**config.mk**
```make
export PLATFORM = asap7
export DESIGN_NAME = tt_sweep_ctrl
export DESIGN_NICKNAME = d
export VERILOG_FILES = /design/src/rtl/tt_sweep_ctrl.sv
export SDC_FILE = /design/constraint.sdc
export NUM_CORES = 1
export LEC_CHECK = 0
export BUFFER_PORTS_ARGS = -buffer_cell BUFx2_ASAP7_75t_R
export CAP_MARGIN = 20
export CORE_MARGIN = 1.2
export CORE_UTILIZATION = 45
export CORNER = TC
export DETAILED_ROUTE_END_ITERATION = 6
export PLACE_DENSITY = 0.78
export SLEW_MARGIN = 20
export SYNTH_ARGS = -nofsm -noshare
export SYNTH_HDL_FRONTEND = slang
export SYNTH_SLANG_ARGS = --single-unit
```
**constraint.sdc**
```tcl
# times in ps, capacitances in fF
create_clock -name clk -period 365 [get_ports clk]
set_clock_uncertainty 20 [all_clocks]
set_input_delay 36.5 -clock clk [delete_from_list [all_inputs] [get_ports clk]]
set_output_delay 36.5 -clock clk [all_outputs]
set_load 5 [all_outputs]
```
**src/rtl/tt_sweep_ctrl.sv**
```systemverilog
// Purpose: sweeps all 16 {W,X,Y,Z} vectors into a 4-input function unit and counts F mismatches (optional TT_FIRST_FAIL_EN adds first-fail capture).
// Latency: each vector is driven SETTLE cycles then sampled for 1; done pulses 16*(SETTLE+1) edges after the accepting start edge.
// Backpressure: none; start is ignored unless IDLE, abort cancels a running sweep with no done pulse.
module tt_sweep_ctrl #(
    parameter logic [15:0] MINTERM_MASK = 16'hDF03,
    parameter int          SETTLE       = 1
) (
    input  logic       clk,
    input  logic       rst_n,
    input  logic       start,
    input  logic       abort,
    input  logic       f_in,
    output logic [3:0] wxyz,
    output logic       busy,
    output logic       done,
    output logic       pass,
    output logic [4:0] err_count
`ifdef TT_FIRST_FAIL_EN
    ,
    output logic [3:0] first_fail_idx,
    output logic       first_fail_valid
`endif
);

    typedef enum logic [1:0] {S_IDLE, S_DRIVE, S_SAMPLE, S_DONE} state_t;

    localparam logic [3:0] SETTLE_LD = 4'(SETTLE);

    // An out-of-range hold time would make the settle counter wrap or stall.
    if (SETTLE < 1 || SETTLE > 15) begin : g_bad_settle
        $error("tt_sweep_ctrl: SETTLE=%0d outside 1..15", SETTLE);
    end

    state_t     state_q, state_d;
    logic [3:0] idx_q, idx_d;
    logic [3:0] cnt_q, cnt_d;
    logic [4:0] err_q, err_d;
    logic       pass_q, pass_d;
    logic       mismatch;
    logic [4:0] err_inc;
`ifdef TT_FIRST_FAIL_EN
    logic [3:0] ff_idx_q, ff_idx_d;
    logic       ff_vld_q, ff_vld_d;
`endif

    assign mismatch = (f_in != MINTERM_MASK[idx_q]);
    assign err_inc  = mismatch ? (err_q + 5'd1) : err_q;

    // State and datapath registers, all cleared by the async reset.
    always_ff @(posedge clk or negedge rst_n) begin
        if (!rst_n) begin
            state_q  <= S_IDLE;
            idx_q    <= 4'd0;
            cnt_q    <= 4'd0;
            err_q    <= 5'd0;
            pass_q   <= 1'b0;
`ifdef TT_FIRST_FAIL_EN
            ff_idx_q <= 4'd0;
            ff_vld_q <= 1'b0;
`endif
        end else begin
            state_q  <= state_d;
            idx_q    <= idx_d;
            cnt_q    <= cnt_d;
            err_q    <= err_d;
            pass_q   <= pass_d;
`ifdef TT_FIRST_FAIL_EN
            ff_idx_q <= ff_idx_d;
            ff_vld_q <= ff_vld_d;
`endif
        end
    end

    // Next-state: abort beats start in IDLE and cancels DRIVE/SAMPLE; DONE always completes.
    always_comb begin
        state_d = state_q;
        case (state_q)
            S_IDLE:   if (start && !abort) state_d = S_DRIVE;
            S_DRIVE:  if (abort) state_d = S_IDLE;
                      else if (cnt_q == 4'd1) state_d = S_SAMPLE;
            S_SAMPLE: if (abort) state_d = S_IDLE;
                      else if (idx_q == 4'd15) state_d = S_DONE;
                      else state_d = S_DRIVE;
            S_DONE:   state_d = S_IDLE;
            default:  state_d = S_IDLE;
        endcase
    end

    // Datapath: index, settle counter, error count, pass and first-fail capture.
    always_comb begin
        idx_d    = idx_q;
        cnt_d    = cnt_q;
        err_d    = err_q;
        pass_d   = pass_q;
`ifdef TT_FIRST_FAIL_EN
        ff_idx_d = ff_idx_q;
        ff_vld_d = ff_vld_q;
`endif
        case (state_q)
            S_IDLE: if (start && !abort) begin
                idx_d    = 4'd0;
                cnt_d    = SETTLE_LD;
                err_d    = 5'd0;
                pass_d   = 1'b0;
`ifdef TT_FIRST_FAIL_EN
                ff_idx_d = 4'd0;
                ff_vld_d = 1'b0;
`endif
            end
            S_DRIVE: if (!abort && cnt_q != 4'd1) cnt_d = cnt_q - 4'd1;
            // An aborted sample is not counted; the partial count stays as it was.
            S_SAMPLE: if (!abort) begin
                err_d = err_inc;
`ifdef TT_FIRST_FAIL_EN
                if (mismatch && !ff_vld_q) begin
                    ff_idx_d = idx_q;
                    ff_vld_d = 1'b1;
                end
`endif
                // pass is settled on the last sample so it is already valid during DONE.
                if (idx_q == 4'd15) begin
                    pass_d = (err_inc == 5'd0);
                end else begin
                    idx_d = idx_q + 4'd1;
                    cnt_d = SETTLE_LD;
                end
            end
            default: ;
        endcase
    end

    // Outputs decoded from registered state; the vector is parked at 0 outside a sweep.
    always_comb begin
        busy      = (state_q == S_DRIVE) || (state_q == S_SAMPLE);
        done      = (state_q == S_DONE);
        wxyz      = busy ? idx_q : 4'd0;
        pass      = pass_q;
        err_count = err_q;
`ifdef TT_FIRST_FAIL_EN
        first_fail_idx   = ff_idx_q;
        first_fail_valid = ff_vld_q;
`endif
    end

endmodule

```
==> results by group, run 1 <==
Critical path
  • Worst path buffer plus inverter count: 2
  • CP most frequent cell: NOR2x1
  • WP data required: around 300 ps
  • Crit path capture type: output pin
  • Slowest stage cell, crit path: DFFASRHQNx1
  • Crit path DAT: approximately 280 ps
  • Critical Path, Cell by Cell: INVx1 -> AND2x2 -> NOR2x1 -> NOR2x1 -> BUFx2
  • Startpoint class of the critical path: register
  • CP Max Fanout: 10
  • Crit path kind: reg2out
  • Max incr delay on CP: between 90 and 100 ps
  • Largest delay contributor family on the critical path: flip-flops

Global route
  • Global-route usage over all layers: under 10%
  • M2 Use GR: 11.6%
  • Pin count of the biggest net entering global routing: 17
  • M4 Use GR: 1.73%
  • Grt M3 use: about an eighth
  • Vias in the first global route: ~1200
  • Total gr overflow: 0
  • First-pass GRT wire length: ~530 um
  • Gr busiest metal: M3

Finish
  • Area growth syn-to-layout: 17.3%
  • Share of cells above drive strength 1: around 33%
  • Most frequent cells in the layout: BUFx2 (23), INVx1 (16), DFFASRHQNx1 (16), TIEHIx1 (16), NOR2x1 (9)
  • # fillers: roughly 190
  • Commonest non-fill, non-tap cell in the layout: BUFx2
  • Ant. Diodes: 0
  • # nets final: 160
  • FF+latch area: slightly above 6 um^2
  • Area of the multi-input gates: 8.73 um^2

Routing
  • Final WL: around 320 um
  • Drt wl/cell: ~1.6 um
  • Pre-Repair DR Iteration Count: 2
  • ANT nets after route: 0
  • Drt drc: 0
  • Via count: 1251
  • Vias/cell: around 6.4
  • 1st-iter DRT viols: 40

Clocking
  • Total CTS buffers: 3
  • Post-CTS Setup Bufs: 0
  • CTS tree: built
  • Clock sinks: 16
  • H-tree levels: 1
  • Worst skew pair latency: about 43 ps
  • Post-cts resize count: 0
  • Clk root buf: BUFx2
  • # hold bufs at CTS: 4
  • Worst-path clk slew: about 28 ps
  • Clock Path Buffers: 2

Placement
  • GPL Wtd Cong: 0.489
  • PortBufs: 16
  • DP HPWL: 252 um
  • Worst slack, placed: between 60 and 70 ps

Synthesis
  • Xor/xnor share of the synthesized area: between 1 and 1.5%
  • Main synth FF type: DFFASRHQNx1
  • Complex-gate fraction of the synthesized area: a little over a quarter
  • Yosys warns: 1
  • Async set or reset register ratio after synthesis: between 90% and 100%
  • Simple-Gate Fraction of Synth Area: ~26%
  • Synth cell types: 29
  • #FFs+latches synth: 16
  • Mean area per synthesized cell: about 0.13 um^2
  • Sequential share of the synthesized area: a little under two fifths
  • Adder-cell area share of the yosys netlist: 0%
  • Synthesized area: approximately 16 um^2
  • Synthesized instance count: 121
  • Main combinational cell family by area after synthesis: compound AO/OA/AOI/OAI gates

STA
  • Part of the cycle the worst path needs: slightly above 90%
  • Worst slew pin tran: between 70 and 80 ps
  • Final Hold Fails: 0
  • Min Clock Period, post-route: about 340 ps
  • Slew HR: around 76%
  • Fmax: 2950 MHz
  • Setup TNS: 0 ps
  • # setup viols final: 0
  • Setup WS post-layout: about 26 ps
  • Max-slew violations: 0
  • RSZ-0062 raised after global routing: false

Min path
  • Worst Hold Class: in2async

Floorplan
  • Die W: approximately 8.4 um
  • Rows: 21
  • Core ar.: 33.7 um^2
  • Die ar.: between 70 and 80 um^2
  • Initial core utilization: about half
  • Die height: around 8.4 um
  • Ports: 17

Power and ir drop
  • Max VDD drop: between 2 and 2.5 mV
  • PwrDens: between 10000 and 15000 nW/um^2
  • Leak: between 10 and 15 nW

Job
  • Max cap viols: 0

Status
  • Status: finished clean
-- per-layer routing --
metal  up-vias  wire, um
M7           -         0
M1         475         -
M5           0        11
M4          13        30
M6           0         0
M2         692       104
M3          71       175
-- where the power goes --
part           internal (mW)  leakage, nW  total (mW)  switching [mW]
Combinational         0.0446         10.8       0.103          0.0587
Sequential            0.0556         2.42      0.0767          0.0211
Clock                0.00858        0.205      0.0244          0.0158
-- per-stage QoR --
stage	power (mW)	hold WS (ps)	area (um^2)	cells	utilization, %
final	0.204	5.91	19.2	195	56.9
after global routing	0.212	6.27	19.2	195	56.9
after CTS	0.204	6.50	19.2	195	56.9
after detailed placement	0.180	27.3	18.6	188	55.4
after global placement	0.177	27.7	18.6	188	55.4
after floorplan	0.170	-4.66	17.0	136	-
-- cell type report --
class,count,area share (%)
multi-input combinational,81,45.6
sequential,16,31.7
clock buffer,3,1.14
tie,16,3.65
tap,42,6.39
inverter,17,3.96
timing repair buffer,20,7.61
-- registers in the layout, indices dropped and copies added (netlist names) --
name       flops
cnt_q          4
err_count      5
idx_q          4
state_q        2
pass           1
-- cell families after synthesis --
group | after synthesis
flops | 16
compound gates | 35
xor+xnor | 1
other cells | 1
buf+inv | 23
simple gates | 45
-- tightest hold or removal path, delay by kind of cell --
family / cells / cell delay [ps]
buffers and inverters: 3 / 69
-- cells in the mapped netlist, types with 2 or more instances --
master	count	area [um^2]
OA21x2	7	0.714
INVx1	16	0.700
NOR2x1	9	0.787
OR4x1	3	0.306
BUFx6f	4	0.583
AOI21x1	5	0.583
OA31x2	2	0.437
DFFASRHQNx1	16	6.07
OA211x2	4	0.467
BUFx2	2	0.146
OR3x1	8	0.700
AND5x1	3	0.350
OAI21x1	3	0.350
AND4x1	6	0.612
AO21x1	7	0.612
AND2x2	8	0.700
AND3x1	6	0.525
-- final timing paths --
kind,from,end,slack (ps),depth (start not counted)
max,state_q[0]$_DFFE_PN0P_,wxyz[1],26,5
min,rst_n,err_count[1]$_DFFE_PN0P_,6,3
max reg2reg,idx_q[1]$_DFFE_PN0P_,idx_q[2]$_DFFE_PN0P_,58,5
min reg2reg,err_count[3]$_DFFE_PN0P_,err_count[3]$_DFFE_PN0P_,43,1
max in group asynchronous,rst_n,cnt_q[3]$_DFFE_PN0P_,298,3
min in group clk,abort,state_q[1]$_DFFE_PN0P_,14,4
Power figures use the tool's default switching activity.
==> inputs of run 2 (changes only) <==
Settings changed: CORE_UTILIZATION 45 to 57, HOLD_SLACK_MARGIN set to 5.0, PLACE_DENSITY 0.78 to 0.92, SETUP_SLACK_MARGIN set to 50.0.
==> run 2 against run 1 <==
Net effect:
- register-to-register slack improved by 5 ps
- clock power rose by 42%
- combinational power rose by 12%
- clock-buffer cell count rose by 1
- die area fell by 15%
- final area rose by 3.3%
- power rose by 8.9%
- final cell count rose by 1.5%
- largest cell class unchanged
- largest power group unchanged
==> results by group, run 2 (synthesis gave the netlist of run 1 again) <==
Placement
  • Worst slack, placed: 69.2 ps (was 63.0 ps)
  • PortBufs: 16 (unchanged)
  • DP HPWL: 227 um (was 252 um)
  • GPL Wtd Cong: 0.486 (was 0.489)

Critical path
  • FF-to-FF setup slack: 63 ps (was 58 ps)
  • Max incr delay on CP: 78 ps (was 91 ps)
  • R2R Path Start: idx_q[2]$_DFFE_PN0P_ (was idx_q[1]$_DFFE_PN0P_)
  • Worst Setup SP: state_q[0]$_DFFE_PN0P_ (unchanged)
  • Crit path capture type: output pin (unchanged)
  • Reg2Reg Capture Point: cnt_q[1]$_DFFE_PN0P_ (was idx_q[2]$_DFFE_PN0P_)
  • Crit path DAT: 246 ps (was 283 ps)
  • WP data required: 309 ps (about the same)
  • Critical Path, Cell by Cell: INVx1 -> AND2x2 -> NOR2x2 -> NOR2x1 -> BUFx2 (was INVx1 -> AND2x2 -> NOR2x1 -> NOR2x1 -> BUFx2)
  • CP Max Fanout: 5 (was 10)
  • Crit path kind: reg2out (unchanged)
  • Slowest stage cell, crit path: DFFASRHQNx1 (unchanged)
  • R2r worst-path depth: 5 (unchanged)
  • Startpoint class of the critical path: register (unchanged)

Power and ir drop
  • Leak: 14.6 nW (was 13.4 nW)
  • PwrDens: 11300 nW/um^2 (was 10700 nW/um^2)
  • Max VDD drop: 4.54 mV (was 2.11 mV)

STA
  • # setup viols final: 0 (unchanged)
  • Setup WS post-layout: 62.5 ps (was 25.7 ps)
  • Worst slew pin tran: 73.7 ps (was 75.9 ps)
  • Setup TNS: 0 ps (unchanged)
  • Min Clock Period, post-route: 302 ps (was 339 ps)
  • Final Hold Fails: 0 (unchanged)
  • Slew HR: 77.0% (was 76.3%)
  • Part of the cycle the worst path needs: 82.9% (was 93.0%)
  • Fmax: 3310 MHz (was 2950 MHz)
  • RSZ-0062 raised after global routing: false (unchanged)
  • Max-slew violations: 0 (unchanged)

Clocking
  • Total CTS buffers: 3 (unchanged)
  • Worst skew pair latency: 45 ps (was 43 ps)
  • CTS tree: built (unchanged)
  • H-tree levels: 1 (unchanged)
  • Worst-path clk slew: 30 ps (was 28 ps)
  • Clock sinks: 16 (unchanged)
  • Clock Path Buffers: 2 (unchanged)
  • Clk root buf: BUFx2 (unchanged)

Min path
  • WHS Endpoint: state_q[1]$_DFFE_PN0P_
  • Worst hold path depth: 4
  • Worst Hold Class: in2reg (was in2async)
  • Min-delay src: abort

Floorplan
  • Rows: 19 (was 21)
  • Core ar.: 27.1 um^2 (was 33.7 um^2)
  • Ports: 17 (unchanged)
  • Die height: 7.75 um (was 8.42 um)
  • Die ar.: 60.1 um^2 (was 70.9 um^2)
  • Initial core utilization: 60.2% (was 48.5%)
  • Die W: 7.75 um (was 8.42 um)

Finish
  • Area growth syn-to-layout: 21.2% (was 17.3%)
  • Max reg flops: 5 (unchanged)
  • Most frequent cells in the layout: BUFx2 (24), INVx1 (16), DFFASRHQNx1 (16), TIEHIx1 (16) (was BUFx2 (23), INVx1 (16), DFFASRHQNx1 (16), TIEHIx1 (16), NOR2x1 (9))
  • # nets final: 166 (was 160)
  • Commonest non-fill, non-tap cell in the layout: BUFx2 (unchanged)
  • # fillers: 131 (was 185)
  • Share of cells above drive strength 1: 36.3% (was 32.7%)
  • Ant. Diodes: 0 (unchanged)

Global route
  • First-pass GRT wire length: 510 um (was 528 um)
  • Total gr overflow: 0 (unchanged)
  • Vias in the first global route: 1180 (was 1228)
  • Global-route usage over all layers: 6.44% (was 5.82%)
  • Pin count of the biggest net entering global routing: 17 (unchanged)

Routing
  • Vias/cell: 6.52 (was 6.42)
  • Drt drc: 0 (unchanged)
  • 1st-iter DRT viols: 37 (was 40)
  • Via count: 1290 (was 1251)
  • ANT nets after route: 0 (unchanged)
  • Pre-Repair DR Iteration Count: 2 (unchanged)
  • Final WL: 301 um (was 321 um)
  • Drt wl/cell: 1.52 um (was 1.65 um)

Job
  • Max cap viols: 0 (unchanged)

Status
  • Status: finished clean (unchanged)
run 2: how the worst max path moves through the flow:
stage                           end  slack (ps)  depth (start not counted)
6_report                    wxyz[0]          63                          5
5_1_grt                     wxyz[3]          51                          5
4_1_cts                     wxyz[2]          56                          5
3_5_place_dp   idx_q[2]$_DFFE_PN0P_          69                          5
3_3_place_gp   idx_q[2]$_DFFE_PN0P_          73                          5
2_1_floorplan  cnt_q[3]$_DFFE_PN0P_          90                          6
run 2: through the flow:
step	std cells	power (mW)	utilization [%]	hold WS [ps]	area (um^2)
2_1_floorplan	136	0.170	-	-4.66	17.0
3_3_place_gp	185	0.177	68.6	26.9	18.6
3_5_place_dp	185	0.179	68.6	27.5	18.6
4_1_cts	198	0.221	72.7	9.54	19.7
5_1_grt	198	0.231	72.9	10.7	19.8
6_report	198	0.223	72.9	10.1	19.8
run 2: timing repair:
| action | 4_1_cts | 5_1_grt |
|---|---|---|
| gates resized for setup | 0 | 1 |
| hold buffers | 5 | 0 |
| setup buffers | 4 | 0 |
| endpoints found under the setup margin | 5 | 5 |
| hold endpoints to repair | 17 | 0 |
run 2: power breakdown:
group	internal, mW	leakage, nW	total [mW]	switching (mW)
Clock	0.0176	0.443	0.0346	0.0169
Combinational	0.0508	11.7	0.115	0.0643
Sequential	0.0556	2.42	0.0729	0.0173
run 2: routing by layer:
metal / share of wire (%) / wire [um] / global-route usage [%] / up-vias
M4: 9.6 / 29 / 1.67 / 16
M2: 32 / 95 / 12.8 / 700
M1: - / - / - / 488
M5: 4.0 / 12 / 2.28 / 0
M6: 0 / 0 / 0 / 0
M7: 0 / 0 / 0 / -
M3: 54 / 164 / 14.4 / 86
run 2: layout make-up:
type                       count  area (um^2)  area share [%]
timing repair buffer          26         1.97            9.95
sequential                    16         6.07            30.7
tap                           38         1.11            5.60
clock buffer                   4        0.394            1.99
inverter                      17        0.758            3.83
tie                           16        0.700            3.54
multi-input combinational     81         8.79            44.4
run 2: worst max-delay path: cells and delay by family (launching register included):
kind                   cells  cell delay [ps]
buffers and inverters      2               58
and+or+nand+nor            3               64
DFF                        1               78
==> inputs of run 3 (changes only) <==
Settings changed: ABC_AREA set to 1, CORE_UTILIZATION 57 to 52, PLACE_DENSITY 0.92 to 0.89.
Clock period 365 ps to 240 ps, I/O delays scaled along.
==> run 3 against run 2 <==
Net effect:
- the run now ends with setup timing unresolved
- final cell count increased by 33%
- largest cell class unchanged
- clock power increased by 11%
- non-clock buffer count grew 49
- routed wire length rose by 59%
==> results by group, run 3 <==
Synthesis
  • Synthesized area: 17.5 um^2 (was 16.3 um^2)
  • Area fraction of the dominant cell type after synthesis: 34.8% (was 37.1%)
  • Mean area per synthesized cell: 0.129 um^2 (was 0.135 um^2)
  • Top post-synthesis cells by area: DFFASRHQNx1 (35%), OAI21x1 (7.4%), AOI21x1 (6.7%) (was DFFASRHQNx1 (37%), NOR2x1 (4.8%), OA21x2 (4.4%))
  • Area leader, netlist: DFFASRHQNx1 (unchanged)
  • Cell with the most instances after synthesis: INVx1
  • Main synth FF type: DFFASRHQNx1 (unchanged)
  • Sequential share of the synthesized area: 34.8% (was 37.1%)
  • Synthesized instance count: 135 (was 121)
  • #FFs+latches synth: 16 (unchanged)
  • Synth top cells by count: INVx1 (19), DFFASRHQNx1 (16), AO21x1 (13) (was DFFASRHQNx1 (16), INVx1 (16), NOR2x1 (9))
  • Yosys warns: 1 (unchanged)
  • Synth cell types: 27 (was 29)
  • Async set or reset register ratio after synthesis: 100% (unchanged)

Global route
  • First-pass GRT wire length: 758 um (was 510 um)
  • Vias in the first global route: 1562 (was 1180)
  • Total gr overflow: 0 (unchanged)
  • Global-route usage over all layers: 8.85% (was 6.44%)
  • Pin count of the biggest net entering global routing: 17 (unchanged)

Clocking
  • Clk root buf: BUFx2 (unchanged)
  • H-tree levels: 1 (unchanged)
  • Clock sinks: 16 (unchanged)
  • CTS tree: built (unchanged)
  • Worst-path clk slew: 29 ps (was 30 ps)
  • Worst skew pair latency: 44 ps (was 45 ps)
  • Total CTS buffers: 3 (unchanged)
  • Clock Path Buffers: 2 (unchanged)

Routing
  • Drt wl/cell: 1.82 um (was 1.52 um)
  • Pre-Repair DR Iteration Count: 3 (was 2)
  • Drt drc: 0 (unchanged)
  • 1st-iter DRT viols: 11 (was 37)
  • Final WL: 479 um (was 301 um)
  • ANT nets after route: 0 (unchanged)
  • Via count: 1568 (was 1290)
  • Vias/cell: 5.96 (was 6.52)

Finish
  • Most frequent cells in the layout: BUFx3 (48), DFFASRHQNx1 (16), TIEHIx1 (16), BUFx6f (16), AO21x1 (13) (was BUFx2 (24), INVx1 (16), DFFASRHQNx1 (16), TIEHIx1 (16))
  • Non-Filler Instances: 263 (was 198)
  • Area growth syn-to-layout: 54.9% (was 21.2%)
  • # fillers: 118 (was 131)
  • # nets final: 230 (was 166)
  • FF+latch area: 6.07 um^2 (unchanged)
  • Ant. Diodes: 0 (unchanged)
  • Share of cells above drive strength 1: 50.2% (was 36.3%)
  • Max reg flops: 5 (unchanged)
  • Area of the multi-input gates: 10.1 um^2 (was 8.79 um^2)
  • Commonest non-fill, non-tap cell in the layout: BUFx3 (was BUFx2)

Status
  • Status: complete, but fails checks (was finished clean)
  • Violated checks: setup timing

Critical path
  • Crit path DAT: 289 ps (was 246 ps)
  • Crit path capture type: register (was output pin)
  • Crit path kind: reg2reg (was reg2out)
  • CP most frequent cell: OAI21x1
  • Startpoint class of the critical path: register (unchanged)
  • R2r worst-path depth: 8 (was 5)
  • Max incr delay on CP: 75 ps (was 78 ps)
  • WP data required: 247 ps (was 309 ps)
  • CP Max Fanout: 5 (unchanged)
  • R2R Path Start: state_q[1]$_DFFE_PN0P_ (was idx_q[2]$_DFFE_PN0P_)
  • Slowest stage cell, crit path: DFFASRHQNx1 (unchanged)
  • FF-to-FF setup slack: -42 ps (was 63 ps)
  • Reg2Reg Capture Point: cnt_q[0]$_DFFE_PN0P_ (was cnt_q[1]$_DFFE_PN0P_)
  • Critical Path, Cell by Cell: INVx4 -> BUFx6f -> OA211x2 -> INVx5 -> OAI21x1 -> NAND2x2 -> NAND2x1 -> OAI21x1 (was INVx1 -> AND2x2 -> NOR2x2 -> NOR2x1 -> BUFx2)

Floorplan
  • Die height: 8.19 um (was 7.75 um)
  • Die W: 8.19 um (was 7.75 um)
  • Initial core utilization: 56.5% (was 60.2%)
  • Ports: 17 (unchanged)
  • Core ar.: 30.9 um^2 (was 27.1 um^2)
  • Rows: 20 (was 19)
  • Die ar.: 67.1 um^2 (was 60.1 um^2)

STA
  • Setup WS post-layout: -42.1 ps (was 62.5 ps)
  • Min Clock Period, post-route: 282 ps
  • RSZ-0062 raised after global routing: true (was false)
  • Final Hold Fails: 0 (unchanged)
  • # setup viols final: 23 (was 0)
  • Max-slew violations: 0 (unchanged)
  • Fmax: 3540 MHz
  • Setup TNS: -612 ps (was 0 ps)
  • Slew HR: 76.8% (was 77.0%)
  • Part of the cycle the worst path needs: 118%
  • Worst slew pin tran: 74.3 ps (was 73.7 ps)
  • Hold Slack: 7.68 ps (was 10.1 ps)

Min path
  • Worst Hold Class: in2async (was in2reg)

Power and ir drop
  • Leak: 29.4 nW (was 14.6 nW)
  • Max VDD drop: 5.05 mV (was 4.54 mV)
  • PwrDens: 11700 nW/um^2 (was 11300 nW/um^2)
  • Total power: 0.316 mW (was 0.223 mW)

Placement
  • GPL Wtd Cong: 0.479 (was 0.486)
  • PortBufs: 16 (unchanged)
  • Dpl cells: 233 (was 185)
  • DP HPWL: 291 um (was 227 um)

Job
  • Max cap viols: 0 (unchanged)
run 3: worst max path at each step:
stage                                start                   end  slack, ps  cells after the start
global route        state_q[1]$_DFFE_PN0P_  cnt_q[0]$_DFFE_PN0P_        -46                      8
CTS                 state_q[1]$_DFFE_PN0P_               wxyz[2]        -31                      6
detailed placement  state_q[0]$_DFFE_PN0P_  cnt_q[0]$_DFFE_PN0P_        -31                      6
finish              state_q[1]$_DFFE_PN0P_  cnt_q[0]$_DFFE_PN0P_        -42                      8
floorplan           state_q[0]$_DFFE_PN0P_  cnt_q[2]$_DFFE_PN0P_        -40                      7
global placement      idx_q[1]$_DFFE_PN0P_      pass$_DFFE_PN0P_        -23                      9
run 3: final cells by class:
| class | instances | share of cell area [%] |
|---|---|---|
| Clock buffer | 3 | 0.809 |
| Inverter | 24 | 4.96 |
| Multi-Input combinational cell | 89 | 37.4 |
| Sequential cell | 16 | 22.4 |
| Tap cell | 40 | 4.31 |
| Tie cell | 16 | 2.59 |
| Timing Repair Buffer | 75 | 27.5 |
run 3: worst max-delay path: cells and delay by family, from the launching register on:
family                 cells  cell delay, ps
DFF                        1              75
and+or+nand+nor            2              43
buffers and inverters      3              51
AOI/OAI and AO/OA          3              72
run 3: what timing repair did:
action,CTS,global route
endpoints found under the hold margin,18,0
pin swaps,17,9
hold buffers,5,0
setup buffers,16,6
resized for setup,42,5
endpoints found under the setup margin,28,28
run 3: metal layers:
metal	part of all wire, %	routed length (um)	vias to the layer above	GRT usage, %
M3	57	271	98	20.9
M5	2.5	12	0	2.71
M2	32	154	856	17.1
M1	-	-	596	-
M6	0	0	0	0
M7	0	0	-	0
M4	8.4	40	18	1.89
run 3: cells by family after synthesis:
group,Yosys count,synth area share [%]
AO/OA/AOI/OAI,41,25.8
buffers and inverters,29,9.44
XOR/XNOR,6,5.51
AND/OR/NAND/NOR,42,24.2
flip-flops,16,34.8
other,1,0.251
run 3: power breakdown:
part,switching [mW],total (mW),internal (mW)
Clock,0.0254,0.0385,0.0131
Sequential,0.0109,0.0800,0.0691
Combinational,0.0990,0.198,0.0987
run 3: through the flow:
stage	area, um^2	worst slack (ps)	utilization, %
floorplan	18.3	-40.3	-
global placement	22.9	-23.2	74.2
detailed placement	22.9	-30.7	74.2
CTS	26.3	-30.6	85.0
global route	27.0	-46.5	87.5
finish	27.0	-42.1	87.5
